===== src/rtl/uart_pkg.sv =====
// Shared definitions for the UART blocks: parity codes, FSM state encoding,
// baud divisor rounding and FIFO width helpers.
package uart_pkg;

  localparam int PAR_NONE = 0;
  localparam int PAR_ODD  = 1;
  localparam int PAR_EVEN = 2;

  localparam logic [2:0] ST_IDLE  = 3'd0;
  localparam logic [2:0] ST_START = 3'd1;
  localparam logic [2:0] ST_DATA  = 3'd2;
  localparam logic [2:0] ST_PAR   = 3'd3;
  localparam logic [2:0] ST_STOP  = 3'd4;

  // Clock cycles per bit, rounded to the nearest integer.
  function automatic int baud_divisor(input int clk_hz, input int baud);
    return (clk_hz + baud / 2) / baud;
  endfunction

  function automatic int ptr_width(input int depth);
    return (depth < 2) ? 1 : $clog2(depth);
  endfunction

  // The count must hold the value DEPTH itself, hence the extra bit.
  function automatic int cnt_width(input int depth);
    return $clog2(depth) + 1;
  endfunction

endpackage


===== src/rtl/sync_fifo.sv =====
// Single-clock FIFO with registered count/full/empty and same-cycle push/pop.
// The head word is readable combinationally so a pop can load it at once.
module sync_fifo
  import uart_pkg::*;
#(
  parameter int WIDTH = 8,
  parameter int DEPTH = 4
) (
  input  logic                        clk,
  input  logic                        srst,
  input  logic                        push,
  input  logic [WIDTH-1:0]            push_data,
  input  logic                        pop,
  output logic [WIDTH-1:0]            pop_data,
  output logic [cnt_width(DEPTH)-1:0] count,
  output logic                        full,
  output logic                        empty
);
  localparam int PTR_W = ptr_width(DEPTH);
  localparam int CNT_W = cnt_width(DEPTH);

  logic [WIDTH-1:0] mem [DEPTH];
  logic [PTR_W-1:0] wr_ptr_reg, rd_ptr_reg;
  logic [CNT_W-1:0] count_reg, count_next;
  logic             full_reg, empty_reg;
  logic             do_push, do_pop;

  assign do_push = push && !full_reg;
  assign do_pop  = pop && !empty_reg;

  always_comb begin
    count_next = count_reg;
    if (do_push && !do_pop)
      count_next = count_reg + CNT_W'(1);
    else if (do_pop && !do_push)
      count_next = count_reg - CNT_W'(1);
  end

  // Pointers wrap naturally because DEPTH is a power of two.
  always_ff @(posedge clk) begin
    if (srst) begin
      wr_ptr_reg <= '0;
      rd_ptr_reg <= '0;
      count_reg  <= '0;
      full_reg   <= 1'b0;
      empty_reg  <= 1'b1;
    end else begin
      wr_ptr_reg <= wr_ptr_reg + PTR_W'(do_push);
      rd_ptr_reg <= rd_ptr_reg + PTR_W'(do_pop);
      count_reg  <= count_next;
      full_reg   <= (count_next == CNT_W'(DEPTH));
      empty_reg  <= (count_next == '0);
    end
  end

  always_ff @(posedge clk) begin
    if (do_push)
      mem[wr_ptr_reg] <= push_data;
  end

  assign pop_data = mem[rd_ptr_reg];
  assign count    = count_reg;
  assign full     = full_reg;
  assign empty    = empty_reg;

endmodule


===== src/rtl/uart_tx_fifo.sv =====
// UART transmitter with elaboration-time frame format and a small push FIFO;
// frames are sent back to back while words remain queued.
module uart_tx_fifo
  import uart_pkg::*;
#(
  parameter int CLK_HZ     = 40_000_000,
  parameter int BAUD       = 115_200,
  parameter int DATA_BITS  = 8,
  parameter int PARITY     = PAR_NONE,
  parameter int STOP_BITS  = 1,
  parameter int MSB_FIRST  = 0,
  parameter int FIFO_DEPTH = 4
) (
  input  logic                             user_clock,
  input  logic                             rst,
  input  logic [DATA_BITS-1:0]             tx_data,
  input  logic                             tx_valid,
  output logic                             tx_ready,
  output logic                             busy,
  output logic [cnt_width(FIFO_DEPTH)-1:0] fifo_count,
  output logic                             usb_rs232_txd
);
  localparam int DIV    = baud_divisor(CLK_HZ, BAUD);
  localparam int BAUD_W = (DIV < 2) ? 1 : $clog2(DIV);
  localparam int CNT_W  = cnt_width(FIFO_DEPTH);

  if (DIV < 2 || DATA_BITS < 5 || DATA_BITS > 9 || PARITY > PAR_EVEN ||
      STOP_BITS < 1 || STOP_BITS > 2) begin : g_bad_cfg
    $error("uart_tx_fifo: illegal configuration");
  end

  logic [DATA_BITS-1:0] fifo_data;
  logic                 fifo_full, fifo_empty;
  logic                 push, pop;

  assign tx_ready = ~fifo_full;
  assign push     = tx_valid & tx_ready;

  sync_fifo #(.WIDTH(DATA_BITS), .DEPTH(FIFO_DEPTH)) u_fifo (
    .clk       (user_clock),
    .srst      (rst),
    .push      (push),
    .push_data (tx_data),
    .pop       (pop),
    .pop_data  (fifo_data),
    .count     (fifo_count),
    .full      (fifo_full),
    .empty     (fifo_empty)
  );

  logic [2:0]           state_reg, state_next;
  logic [BAUD_W-1:0]    baud_reg, baud_next;
  logic [3:0]           bit_reg, bit_next;
  logic [DATA_BITS-1:0] shift_reg, shift_next;
  logic                 par_reg, par_next;
  logic                 txd_reg, txd_next;
  logic                 busy_reg;
  logic                 baud_done;
  logic [CNT_W-1:0]     count_next;

  function automatic logic head_bit(input logic [DATA_BITS-1:0] s);
    return (MSB_FIRST != 0) ? s[DATA_BITS-1] : s[0];
  endfunction

  function automatic logic [DATA_BITS-1:0] advance(input logic [DATA_BITS-1:0] s);
    return (MSB_FIRST != 0) ? {s[DATA_BITS-2:0], 1'b0} : {1'b0, s[DATA_BITS-1:1]};
  endfunction

  assign baud_done = (baud_reg == BAUD_W'(DIV - 1));

  always_comb begin
    state_next = state_reg;
    baud_next  = baud_reg + BAUD_W'(1);
    bit_next   = bit_reg;
    shift_next = shift_reg;
    par_next   = par_reg;
    txd_next   = txd_reg;
    pop        = 1'b0;
    case (state_reg)
      ST_IDLE: begin
        baud_next = '0;
        txd_next  = 1'b1;
        if (!fifo_empty) begin
          pop        = 1'b1;
          shift_next = fifo_data;
          par_next   = 1'b0;
          txd_next   = 1'b0;
          state_next = ST_START;
        end
      end
      ST_START: begin
        if (baud_done) begin
          baud_next  = '0;
          bit_next   = '0;
          txd_next   = head_bit(shift_reg);
          par_next   = par_reg ^ head_bit(shift_reg);
          state_next = ST_DATA;
        end
      end
      ST_DATA: begin
        if (baud_done) begin
          baud_next = '0;
          if (bit_reg == 4'(DATA_BITS - 1)) begin
            bit_next = '0;
            if (PARITY != PAR_NONE) begin
              txd_next   = (PARITY == PAR_ODD) ? ~par_reg : par_reg;
              state_next = ST_PAR;
            end else begin
              txd_next   = 1'b1;
              state_next = ST_STOP;
            end
          end else begin
            shift_next = advance(shift_reg);
            txd_next   = head_bit(advance(shift_reg));
            par_next   = par_reg ^ head_bit(advance(shift_reg));
            bit_next   = bit_reg + 4'd1;
          end
        end
      end
      ST_PAR: begin
        if (baud_done) begin
          baud_next  = '0;
          bit_next   = '0;
          txd_next   = 1'b1;
          state_next = ST_STOP;
        end
      end
      ST_STOP: begin
        if (baud_done) begin
          baud_next = '0;
          if (bit_reg == 4'(STOP_BITS - 1)) begin
            // Chain straight into the next start bit when a word is waiting.
            if (!fifo_empty) begin
              pop        = 1'b1;
              shift_next = fifo_data;
              par_next   = 1'b0;
              txd_next   = 1'b0;
              state_next = ST_START;
            end else begin
              txd_next   = 1'b1;
              state_next = ST_IDLE;
            end
          end else begin
            bit_next = bit_reg + 4'd1;
          end
        end
      end
      default: begin
        baud_next  = '0;
        txd_next   = 1'b1;
        state_next = ST_IDLE;
      end
    endcase
  end

  assign count_next = fifo_count + CNT_W'(push) - CNT_W'(pop);

  always_ff @(posedge user_clock) begin
    if (rst) begin
      state_reg <= ST_IDLE;
      baud_reg  <= '0;
      bit_reg   <= '0;
      shift_reg <= '0;
      par_reg   <= 1'b0;
      txd_reg   <= 1'b1;
      busy_reg  <= 1'b0;
    end else begin
      state_reg <= state_next;
      baud_reg  <= baud_next;
      bit_reg   <= bit_next;
      shift_reg <= shift_next;
      par_reg   <= par_next;
      txd_reg   <= txd_next;
      busy_reg  <= (state_next != ST_IDLE) || (count_next != '0);
    end
  end

  assign usb_rs232_txd = txd_reg;
  assign busy          = busy_reg;

endmodule


===== config.mk =====
export PLATFORM = ihp-sg13g2
export DESIGN_NAME = uart_tx_fifo
export DESIGN_NICKNAME = d
export VERILOG_FILES = /design/src/rtl/uart_pkg.sv /design/src/rtl/sync_fifo.sv /design/src/rtl/uart_tx_fifo.sv
export SDC_FILE = /design/constraint.sdc
export NUM_CORES = 1
export LEC_CHECK = 0
export BUFFER_PORTS_ARGS = -buffer_cell sg13g2_buf_2
export CAP_MARGIN = 15
export CORE_UTILIZATION = 40
export DETAILED_ROUTE_END_ITERATION = 10
export PLACE_DENSITY_LB_ADDON = 0.25
export SLEW_MARGIN = 25
export SYNTH_ARGS = -nofsm -noshare
export SYNTH_HDL_FRONTEND = slang
export SYNTH_SLANG_ARGS = --single-unit

===== constraint.sdc =====
create_clock -name user_clock -period 1.4 [get_ports user_clock]
set_input_delay 0.42 -clock user_clock [delete_from_list [all_inputs] [get_ports user_clock]]
set_output_delay 0.42 -clock user_clock [all_outputs]
set_load 0.02 [all_outputs]

; Word-level counts from Yosys, hierarchy flattened
; Memories as Yosys holds them, arrays and structs flattened. A register that Yosys moved wholly into a read port is not among the register bits.
; Index checks and enable logic that the tools add are counted.
[totals]
ff_bits = 35
ram_bits = 32
wordCells = 98
mem_count = 1
[op_classes]
n_addsub = 8
eq_ne = 15
muxes = 38
n_bitwise = 3
n_reduce_logical = 22
[memory_table]
columns = memory, depth, width, rd, rd_ports_with_merged_regs, write_ports, line
row1 = u_fifo.mem, 4, 8, 1, 1, 1, sync_fifo.sv:22  ; logic [WIDTH-1:0] mem [DEPTH];
[op_table]
columns = operator, n
row1 = 2-to-1 mux 8 bit, 5
row2 = 2-to-1 mux 3 bit, 9
row3 = case mux 8 bit (3 select lines), 1
row4 = 2-to-1 mux 4 bit, 5
row5 = case mux 3 bit (5 select lines), 1
row6 = AND reduction 5 bit, 3
row7 = inequality test 2 bit (second input constant), 7
row8 = 2-to-1 mux 1 bit, 13
row9 = case mux 4 bit (3 select lines), 1
row10 = nonzero test 3 bit, 4
row11 = adder 9 x 1 -> 9 bit (second input constant), 1
row12 = equality test 9 bit (second input constant), 1
row13 = equality test 3 x 2 -> 1 bit (second input constant), 2
row14 = equality test 3 bit (second input constant), 2
row15 = zero test 3 bit, 2
row16 = case mux 1 bit (5 select lines), 1
row17 = adder 2 x 1 -> 2 bit, 2
row18 = adder 4 x 1 -> 4 bit (second input constant), 1
row19 = equality test 4 x 3 -> 1 bit (second input constant), 1
row20 = logical AND 1 bit, 4
row21 = zero test 1 bit, 4
row22 = zero test 4 bit, 1
row23 = OR reduction 4 bit, 1
row24 = adder 3 x 1 -> 3 bit, 1
row25 = 12 further kinds, 13

; Depth between registers and ports, before layout
; Gate-level depths: netlist of the first run.
[depth]
word_depth = 9
ltp_mapped = 9
mapped_depth_nobuf = 6

; By module
; A second synthesis of the first run with hierarchy kept.
[hier_totals]
cells_unflattened = 301
hier_area_um2 = 6061.8
[modules_own_cells]
columns = module, n_inst, cells_each, area_each_um2
row1 = sync_fifo, 1, 131, 3400.0
row2 = uart_tx_fifo, 1, 170, 2661.7

; Worst setup path before layout of the first run
; OpenSTA, ideal clock, no wires.
[synth_timing]
kind = in2reg
startpoint = input tx_valid
endpoint = memory u_fifo.mem[1][0]
t_arrival_ps = 1364
setup_slack_ps = -86
cell_stages = 5
path_buffers = 1
path_cell_list = nor2b_1 buf_1 nand2_1 nor2_1 mux2_1
[synth_via]
elab_chain_len = 4
[synth_lines]
columns = element, line
row1 = start: declaration, uart_tx_fifo.sv:17  ; input logic tx_valid,
row2 = AND 1 bit, uart_tx_fifo.sv:37  ; assign push = tx_valid & tx_ready;
row3 = logical AND 1 bit, sync_fifo.sv:28  ; assign do_push = push && !full_reg;
row4 = 2-to-1 mux 1 bit, sync_fifo.sv:57  ; if (do_push)
row5 = 2-to-1 mux 1 bit (implied by the code), sync_fifo.sv:58  ; mem[wr_ptr_reg] <= push_data;
row6 = end: declaration, sync_fifo.sv:22
; No other way between the ends.

; Final worst setup path of the first run
[layout_timing]
startpoint = register baud_reg[5]
endpoint = register bit_reg[2]
[layout_via]
elab_chain_len = 3
elab_cells_between_ends = 5
[layout_lines]
columns = element, line
row1 = start: declaration, uart_tx_fifo.sv:52  ; logic [BAUD_W-1:0] baud_reg, baud_next;
row2 = start signal: assignment, uart_tx_fifo.sv:169  ; baud_reg <= baud_next;
row3 = equality test 9 bit (*), uart_tx_fifo.sv:69  ; assign baud_done = (baud_reg == BAUD_W'(DIV - 1));
row4 = inequality test 2 bit (no source line) or inequality test 2 x 1 -> 1 bit (tied branches), --
row5 = AND reduction 5 bit (no source line) (*), --
row6 = end signal: assignment, uart_tx_fifo.sv:170  ; bit_reg <= bit_next;
row7 = end: declaration, uart_tx_fifo.sv:53  ; logic [3:0] bit_reg, bit_next;
; Every way passes the cells marked *; elsewhere a longest branch is shown, timed or not.
; A chain may end at the register's enable or synchronous reset.

==> out/summary.txt, run 1 <==
# DRC: 0
Critical Path Source Type: register
Detailed Route Iter0 Violations: 139
Setup Skew: 3.53 ps
Max stage delay cell, worst path: nor4_2
worst hold margin: 271 ps
Synth Register Bits: 67
max-slew violations: 0
maximum vdd drop: 5.49 mV
clock sink count: 67
Yosys cell types: 32
post-route ant nets: 0
initial antenna violation count: 0
Critical Path Sink Type: register
CP peak stage delay: 220 ps
Tap Count: 0
# fillers: 866
Synth area leader: dfrbpq_1
core area: 15,000 um2
port bufs: 16
Largest register FFs: 32
Hold Crit Class: in -> reg
CTS clk-pin slew, worst paths: 30 ps
Crit path required time: 1610 ps
CTS Buf Count: 17
worst-path fanout max: 6
Detailed Routing Iterations Pass 1: 4
share of layout cells above drive strength 1: 13.0%
Horiz. Die Dim: 159 um
routed vias/inst: 5.38
pins over their fanout limit: 1
Gate Count Post-Synth: 306
Die Ht: 159 um
first-pass GRT wire length: 15,500 um
GPL Wtd Cong: 0.453
RSZ-0062 raised after global routing: yes
Syn Area/Cell: 20.2 um2
Worst-Margin Slew: 321 ps
Final Hold Fails: 0
worst-skew pair later-pin latency: 330 ps
final setup margin: 103 ps
crit-path most repeated cell: o21ai_1
min Tclk post-route: 1300 ps
warnings from Yosys: 1
Root Driver: buf_4
nets@finish: 443
total power: 6610 uW
slew margin rel.: 87.2%
# hold bufs at CTS: 0
final setup vio count: 0
Post-Layout Cell Count: 445
diode count: 0
Post-synth top flop: dfrbpq_1
fmax: 0.771 GHz
initial cell density of the core: 41.2%
routed len/inst: 20.8 um
Ports: 17
Die Area: 25,400 um2
Multi-input gate area: 2690 um2
Area growth, synth to finish: 21.5%
Register Area: 3290 um2
Place WS: -30.3 ps
Leak: 0.503 uW
Power Dens Cells: 882 nW/um2
vias in the first global route: 2,553
Post-DP Area: 6960 um2
Synth Cell Area: 6170 um2
row count: 32
crit-path cells: or2_1 -> nor4_2 -> buf_2 -> o21ai_1 -> nor3_1 -> o21ai_1 -> a21oi_1
Area contributors post-synth: dfrbpq_1 (53%), mux2_1 (12%), mux4_1 (4.9%)
final period utilization: 92.6%
routed wire length: 9260 um
via count: 2,394
max cap viols: 0
Max Buffers Root-to-Sink: 2
crit path kind: reg -> reg
top-area cell type share of the netlist area: 53.2%
post-route cell area: 7500 um2
Worst EP arrival: 1500 ps
failing checks: fanout limit
gr usage total: 5.34%
status: complete, but fails checks
CTS H-tree lvls: 4
Seq/Total Area, Yosys: 53.2%
CTS tree: built
largest net degree at the start of global routing: 17
placed wire-length estimate: 6860 um
Placed Instances: 408
total congestion overflow: 0
-- critical path: cells and delay by family (launching register included) --
family	cells	cell delay, ps
buffers and inverters	1	170
DFF	1	200
and+or+nand+nor	3	510
AOI/OAI and AO/OA	3	310
-- final timing paths --
check / from / end / slack, ps / cells after the start
max reg2reg: baud_reg[5] / bit_reg[2] / 100 / 7
max: baud_reg[5] / bit_reg[2] / 100 / 7
min reg2reg: shift_reg[5] / shift_reg[5] / 300 / 2
min: rst / u_fifo.count[0] / 270 / 2
-- metal layers --
layer   global-route usage [%]  vias to the layer above  wire length (um)
Metal1                       -                     1347                 -
Metal2                    13.6                     1007              5030
Metal3                    8.42                       40              3990
Metal4                       0                        0               235
Metal5                       0                        -                 0
-- cells in the mapped netlist, types with 2 or more instances --
cell type and instances:
dfrbpq_1 67, mux2_1 41, nor2_1 33, a21oi_1 19, nand2_1 17, nand2b_1 11, nor3_1 11, inv_1 9
mux4_1 8, o21ai_1 8, xor2_1 8, nand3_1 7, xnor2_1 7, buf_1 6, buf_4 6, nor4_1 6
nor2b_1 5, or2_1 5, a221oi_1 4, and2_1 4, nand3b_1 4, nand4_1 4, a21oi_2 3, a22oi_1 3
and3_1 2, or4_1 2
-- cells by family after synthesis --
kind of cell,count (synthesis),share of synthesized area [%]
AND/OR/NAND/NOR,114,16.5
flip-flops,67,53.2
multiplexers,49,17.0
AO/OA/AOI/OAI,38,6.35
buffers and inverters,22,3.29
XOR/XNOR,15,3.53
other,1,0.118
-- report_power, final --
part           internal (uW)  total [uW]  switching [uW]
registers               3410        3650             242
clock network            904        1460             553
logic                    874        1500             626
total                   5190        6610            1420
-- area by class of cell --
type                            count  area share (%)
Clock buffer                       19            5.42
Timing Repair Buffer               54            6.73
Sequential cell                    67            43.9
Clock inverter                     13           0.944
Tie cell                           67            6.48
Inverter                            9           0.653
Multi-Input combinational cell    216            35.9
-- timing repair --
item	4_1_cts	5_1_grt
endpoints found under the setup margin	0	18
setup buffers	0	5
resized for setup	0	10
-- cells in the final DEF (no fill, tap or decap) --
| cell type | count |
|---|---|
| and3_1 | 2 |
| nand3b_1 | 4 |
| inv_1 | 22 |
| buf_2 | 22 |
| nand2_1 | 16 |
| a21oi_1 | 19 |
| nand2_2 | 1 |
| tiehi | 67 |
| xor2_1 | 8 |
| or4_1 | 2 |
| nor2b_1 | 5 |
| buf_1 | 29 |
| a21o_1 | 1 |
| buf_4 | 2 |
| nor2_1 | 33 |
| mux2_1 | 41 |
| buf_8 | 20 |
| nor3_2 | 1 |
| a22oi_1 | 3 |
| dfrbpq_2 | 6 |
| a221oi_1 | 4 |
| a21oi_2 | 3 |
| nand3_1 | 7 |
| nor4_1 | 6 |
| nand4_1 | 4 |
| xnor2_1 | 7 |
| mux4_1 | 8 |
| nor3_1 | 11 |
| o21ai_1 | 8 |
| or4_2 | 1 |
| nor4_2 | 1 |
| nand2b_1 | 10 |
| and2_1 | 4 |
| dfrbpq_1 | 61 |
| or2_1 | 5 |
| nand2b_2 | 1 |
-- stage by stage --
step	utilization, %	setup TNS, ps
floorplan	-	-1380
detailed placement	46.5	-51.9
CTS	49.7	0
finish	50.1	0
global placement	46.5	-5.24
global route	50.1	-7.13
Note: power is estimated with default switching activity, not from simulation.
==> run 2, diff against run 1 <==
Settings changed: ABC_AREA from default to 1.
==> run 2 against run 1 <==
Net effect:
- the run still ends with fanout limit unresolved
- sequential cell count unchanged
- sequential power up 1%
- non-clock buffer count down 5
- clock power about the same
- synthesized cell count up 28%
- area after synthesis down 3.0%
- combinational power down 7%
- via count up 13%
==> out/summary.txt, run 2 <==
Root Driver: buf_4
nets@finish: 524
Reg-to-Reg End: u_fifo.empty
CP top delay family: simple AND/OR/NAND/NOR gates
status: complete, but fails checks
Seq/Total Area, Yosys: 54.8%
pins over their fanout limit: 1
Worst EP arrival: 1550 ps
CTS H-tree lvls: 4
Placed Instances: 485
clock power share: 22.0%
Critical Path Source Type: register
Synth Register Bits: 67
Syn Area/Cell: 15.3 um2
min Tclk post-route: 1330 ps
Seq pwr share: 56.7%
Die Ht: 157 um
Largest register FFs: 32
routed wire length: 9400 um
Setup Skew: 3.16 ps
initial antenna violation count: 0
top-area cell type share of the netlist area: 54.8%
Setup TNS Final: 0 ps
total power: 6530 uW
Detailed Routing Iterations Pass 1: 6
share of layout cells above drive strength 1: 12.8%
CTS Buf Count: 17
max-slew violations: 0
Area growth, synth to finish: 21.0%
most frequent cell after synthesis: dfrbpq_1
Post-Layout Cell Count: 524
Metal2 wire length: 5310 um
switching share of power: 23.9%
row count: 31
total congestion overflow: 0
failing checks: fanout limit
largest net degree at the start of global routing: 17
Die Area: 24,800 um2
crit-path most repeated cell: nand2_2
Yosys cell types: 25
vias in the first global route: 2,750
worst hold endpoint: bit_reg[0]
initial cell density of the core: 41.9%
gr usage total: 5.56%
leading cell type in the layout, fill and taps excluded: tiehi
Place WS: 55.4 ps
Gate Count Post-Synth: 392
Pint: 4970 uW
Power Dens Cells: 901 nW/um2
warnings from Yosys: 1
Critical Path Sink Type: register
worst-skew pair later-pin latency: 330 ps
# hold bufs at CTS: 0
post-route cell area: 7240 um2
Critical Path Stages: 11
commonest non-fill, non-tap cells in the layout: tiehi (67), dfrbpq_1 (62), inv_1 (58)
Post-DP Area: 6700 um2
slew margin rel.: 91.8%
clock sink count: 67
final period utilization: 95.1%
CTS tree: built
Synth area leader: dfrbpq_1
Worst-Margin Slew: 205 ps
post-route ant nets: 0
diode count: 0
maximum vdd drop: 15.9 mV
Synth Cell Area: 5990 um2
Area contributors post-synth: dfrbpq_1 (55%), o21ai_1 (8.0%), nand2_1 (6.2%)
via count: 2,712
Hold Crit Class: in -> reg
first-pass GRT wire length: 15,600 um
Crit path required time: 1620 ps
Final Hold Fails: 0
placed wire-length estimate: 7110 um
hold depth: 2
Ports: 17
Detail Route Metal4 WL: 121 um
Detailed Route Iter0 Violations: 140
# fillers: 869
RSZ-0062 raised after global routing: yes
CP peak stage delay: 200 ps
synth cell count leaders: dfrbpq_1 (67), o21ai_1 (53), nand2_1 (51)
crit-path cells: inv_2 -> nand2_2 -> nor3_2 -> nand3_1 -> nand2_2 -> nand4_1 -> nand2_2 -> nand2_2 -> nand2b_2 -> nand3_1 -> and2_1
port bufs: 16
Leak: 0.465 uW
final setup vio count: 0
routed vias/inst: 5.18
Gate power share: 21.2%
# DRC: 0
max cap viols: 0
GPL Wtd Cong: 0.465
flop2flop setup slack: 70 ps
Horiz. Die Dim: 157 um
reg2reg path depth: 11
Max Buffers Root-to-Sink: 2
crit path kind: reg -> reg
worst-path fanout max: 4
Tap Count: 0
WL Metal3: 3960 um
Post-synth top flop: dfrbpq_1
R2R Path Start: baud_reg[0]
Worst Min Path Start: rst
CTS clk-pin slew, worst paths: 30 ps
worst path bufs/invs: 1
Max stage delay cell, worst path: dfrbpq_2
fmax: 0.751 GHz
Psw: 1560 uW
routed len/inst: 17.9 um
final setup margin: 69.0 ps
core area: 14,300 um2
==> run 2: changes by cell type after synthesis, sizes merged, moves of 15 or more <==
cell,before,now
inv,9,49
mux2,41,0
nand3,7,22
a21oi,22,39
o21ai,8,53
nand2,17,60
==> run 2: logic make-up (layout without fill, tap and decap cells) <==
| logic type | after synthesis | after routing | synth area share, % |
|---|---|---|---|
| buf+inv | 62 | 128 | 6.30 |
| compound gates | 99 | 99 | 15.4 |
| flops | 67 | 67 | 54.8 |
| other cells | 1 | 67 | 0.121 |
| simple gates | 163 | 163 | 23.3 |
==> run 2: worst max path at each step <==
stage	from	end	slack [ps]
final	baud_reg[0]	u_fifo.empty	70
after global routing	baud_reg[0]	u_fifo.full	-60
after CTS	bit_reg[0]	u_fifo.empty	60
after detailed placement	tx_valid	u_fifo.empty	60
after global placement	bit_reg[0]	u_fifo.empty	80
after floorplan	tx_valid	u_fifo.mem[1][0]	180
==> run 2: layout make-up <==
cell class | count | area, um2 | share of cell area [%]
Sequential cell | 67 | 3290 | 45.4
Tie cell | 67 | 486 | 6.71
Clock buffer | 17 | 392 | 5.41
Inverter | 49 | 274 | 3.78
Clock inverter | 13 | 70.8 | 0.977
Multi-Input combinational cell | 262 | 2320 | 32.1
Timing Repair Buffer | 49 | 408 | 5.63
==> run 2: worst register-to-register path, stage delays in order, from the launching register on <==
cell and delay (ps):
dfrbpq_2 200, inv_2 30, nand2_2 40, nor3_2 110, nand3_1 170, nand2_2 80
nand4_1 180, nand2_2 90, nand2_2 60, nand2b_2 30, nand3_1 140, and2_1 110
==> run 2: stage by stage <==
stage                     util [%]  hold slack, ps
after floorplan                  -             266
after global placement        46.9             275
after detailed placement      46.9             280
after CTS                     50.2             239
after global routing          50.7             246
final                         50.7             253
==> run 2: what timing repair did <==
| item | in CTS | in global routing |
|---|---|---|
| setup buffers | 0 | 9 |
| gates resized for setup | 0 | 6 |
| endpoints found under the setup margin | 0 | 9 |
==> run 2: power groups by stage <==
stage / clock network (uW) / logic [uW] / registers (uW)
detailed placement: 0 / 1350 / 3730
CTS: 1470 / 1360 / 3710
finish: 1440 / 1390 / 3700
global route: 1560 / 1590 / 3750
floorplan: 0 / 1000 / 3690
global placement: 0 / 1310 / 3720
==> run 2: layer usage <==
layer,up-vias,part of all wire [%],track usage [%]
Metal1,1519,-,-
Metal2,1153,56,14.2
Metal3,38,42,8.68
Metal4,2,1.3,0
Metal5,-,0.075,0
==> run 3, diff against run 2 <==
Settings changed: CORE_UTILIZATION 40 to 45.
==> run 3 against run 2 <==
Net effect:
- the flow still finishes with violations (fanout limit)
- first-iteration DRC count fell by 22%
- sequential share of layout area fell by 0.13 points
- power rose by 0.42%
- critical path type unchanged
- clock skew rose by 1.4 ps
- clock-buffer cell count did not move
- global-route usage rose by 0.63 points
- utilization rose by 5.2 points
- die area fell by 8.7%
- sequential cell count did not move
- wire length rose by 1.9%
==> out/summary.txt, run 3 (synthesis gave the netlist of run 2 again) <==
core area: 13,000 um2
Tap Count: 0
gr usage total: 6.19%
worst-skew pair later-pin latency: 330 ps
max-slew violations: 0
Crit path required time: 1620 ps
Horiz. Die Dim: 150 um
total congestion overflow: 0
Register Area: 3300 um2
reg2reg path depth: 11
routed vias/inst: 5.25
Reg-to-Reg End: u_fifo.empty
final period utilization: 94.2%
crit-path most repeated cell: nand2_1
fmax: 0.758 GHz
worst hold endpoint: bit_reg[0]
Power Dens Cells: 901 nW/um2
row count: 30
post-route ant nets: 0
Hold Crit Class: in -> reg
Max stage delay cell, worst path: dfrbpq_2
diode count: 0
CTS Buf Count: 17
Area growth, synth to finish: 21.6%
GPL Wtd Cong: 0.471
crit-path cells: nand2_2 -> nor3_2 -> nand3_1 -> nand2_2 -> nand4_1 -> buf_2 -> nand2_1 -> nand2_1 -> nand3_1 -> nand2_1 -> and2_1
Worst Min Path Start: rst
CTS tree: built
initial antenna violation count: 0
Max Buffers Root-to-Sink: 2
max cap viols: 0
pins over their fanout limit: 1
failing checks: fanout limit
vias in the first global route: 2,822
status: complete, but fails checks
Worst EP arrival: 1540 ps
Final Util: 55.9%
via count: 2,739
initial cell density of the core: 46.0%
Root Driver: buf_4
routed wire length: 9570 um
R2R Path Start: baud_reg[1]
nets@finish: 522
worst hold margin: 273 ps
slew margin rel.: 92.0%
Critical Path Source Type: register
Multi-input gate area: 2330 um2
Setup Skew: 4.60 ps
flop2flop setup slack: 80 ps
Die Ht: 150 um
# fillers: 781
Critical Path Sink Type: register
maximum vdd drop: 7.52 mV
CTS clk-pin slew, worst paths: 30 ps
final setup vio count: 0
CTS H-tree lvls: 4
Worst-Margin Slew: 200 ps
min Tclk post-route: 1320 ps
CP peak stage delay: 200 ps
Die Area: 22,600 um2
share of layout cells above drive strength 1: 14.2%
commonest non-fill, non-tap cells in the layout: tiehi (67), dfrbpq_1 (59), inv_1 (58)
routed len/inst: 18.3 um
largest net degree at the start of global routing: 17
Ports: 17
placed wire-length estimate: 7150 um
hold depth: 2
leading cell type in the layout, fill and taps excluded: tiehi
worst-path fanout max: 3
crit path kind: reg -> reg
Largest register FFs: 32
Detailed Route Iter0 Violations: 109
Leak: 0.383 uW
first-pass GRT wire length: 15,800 um
clock sink count: 67
port bufs: 16
# DRC: 0
Final Hold Fails: 0
Detailed Routing Iterations Pass 1: 4
==> run 3: changes by cell type in the layout (fill, tap and decap cells not counted), sizes merged <==
cell / delta
buf: -2
==> run 3: area by class of cell <==
| cell class | count | share of cell area, % |
|---|---|---|
| clock buffer | 17 | 5.39 |
| clock inverter | 13 | 0.972 |
| inverter | 49 | 3.76 |
| multi-input combinational | 262 | 32.1 |
| sequential | 67 | 45.3 |
| tie | 67 | 6.68 |
| timing repair buffer | 47 | 5.83 |
==> run 3: metrics by stage <==
stage	cells	setup slack [ps]	setup TNS [ps]	area, um2	total power [uW]
4_1_cts	519	70.7	0	7220	6590
5_1_grt	522	-13.9	-27.1	7280	6920
2_1_floorplan	458	179	0	6460	4700
3_5_place_dp	489	13.7	0	6760	5110
3_3_place_gp	489	69.6	0	6760	5060
6_report	522	81.1	0	7280	6560
==> run 3: worst max path at each step <==
stage / slack [ps] / end / start / cells past startpoint
final: 80 / u_fifo.empty / baud_reg[1] / 11
after global routing: -10 / u_fifo.empty / baud_reg[1] / 10
after CTS: 70 / u_fifo.empty / baud_reg[1] / 10
after detailed placement: 10 / u_fifo.mem[1][0] / tx_valid / 8
after global placement: 70 / u_fifo.mem[1][3] / tx_valid / 8
after floorplan: 180 / u_fifo.mem[1][0] / tx_valid / 7
==> run 3: critical path, delay by kind of cell (launching register included) <==
family,cells,cell delay [ps]
flops,1,200
buf+inv,1,130
simple gates,10,890
==> run 3: timing repair <==
action | 4_1_cts | 5_1_grt
setup buffers | 0 | 3
hold buffers | 0 | 0
gates resized for setup | 0 | 13
setup endpoints to repair | 0 | 13
==> run 3: power by group <==
group / total [uW] / internal, uW / switching (uW)
registers: 3700 / 3490 / 209
clock network: 1450 / 888 / 562
logic: 1410 / 611 / 795
==> run 3: layer usage <==
layer   routed length, um  track usage (%)  vias to the layer above
Metal5                  0                0                        -
Metal4                 98                0                        0
Metal3               3960             9.59                       28
Metal2               5510             15.9                     1192
Metal1                  -                -                     1519
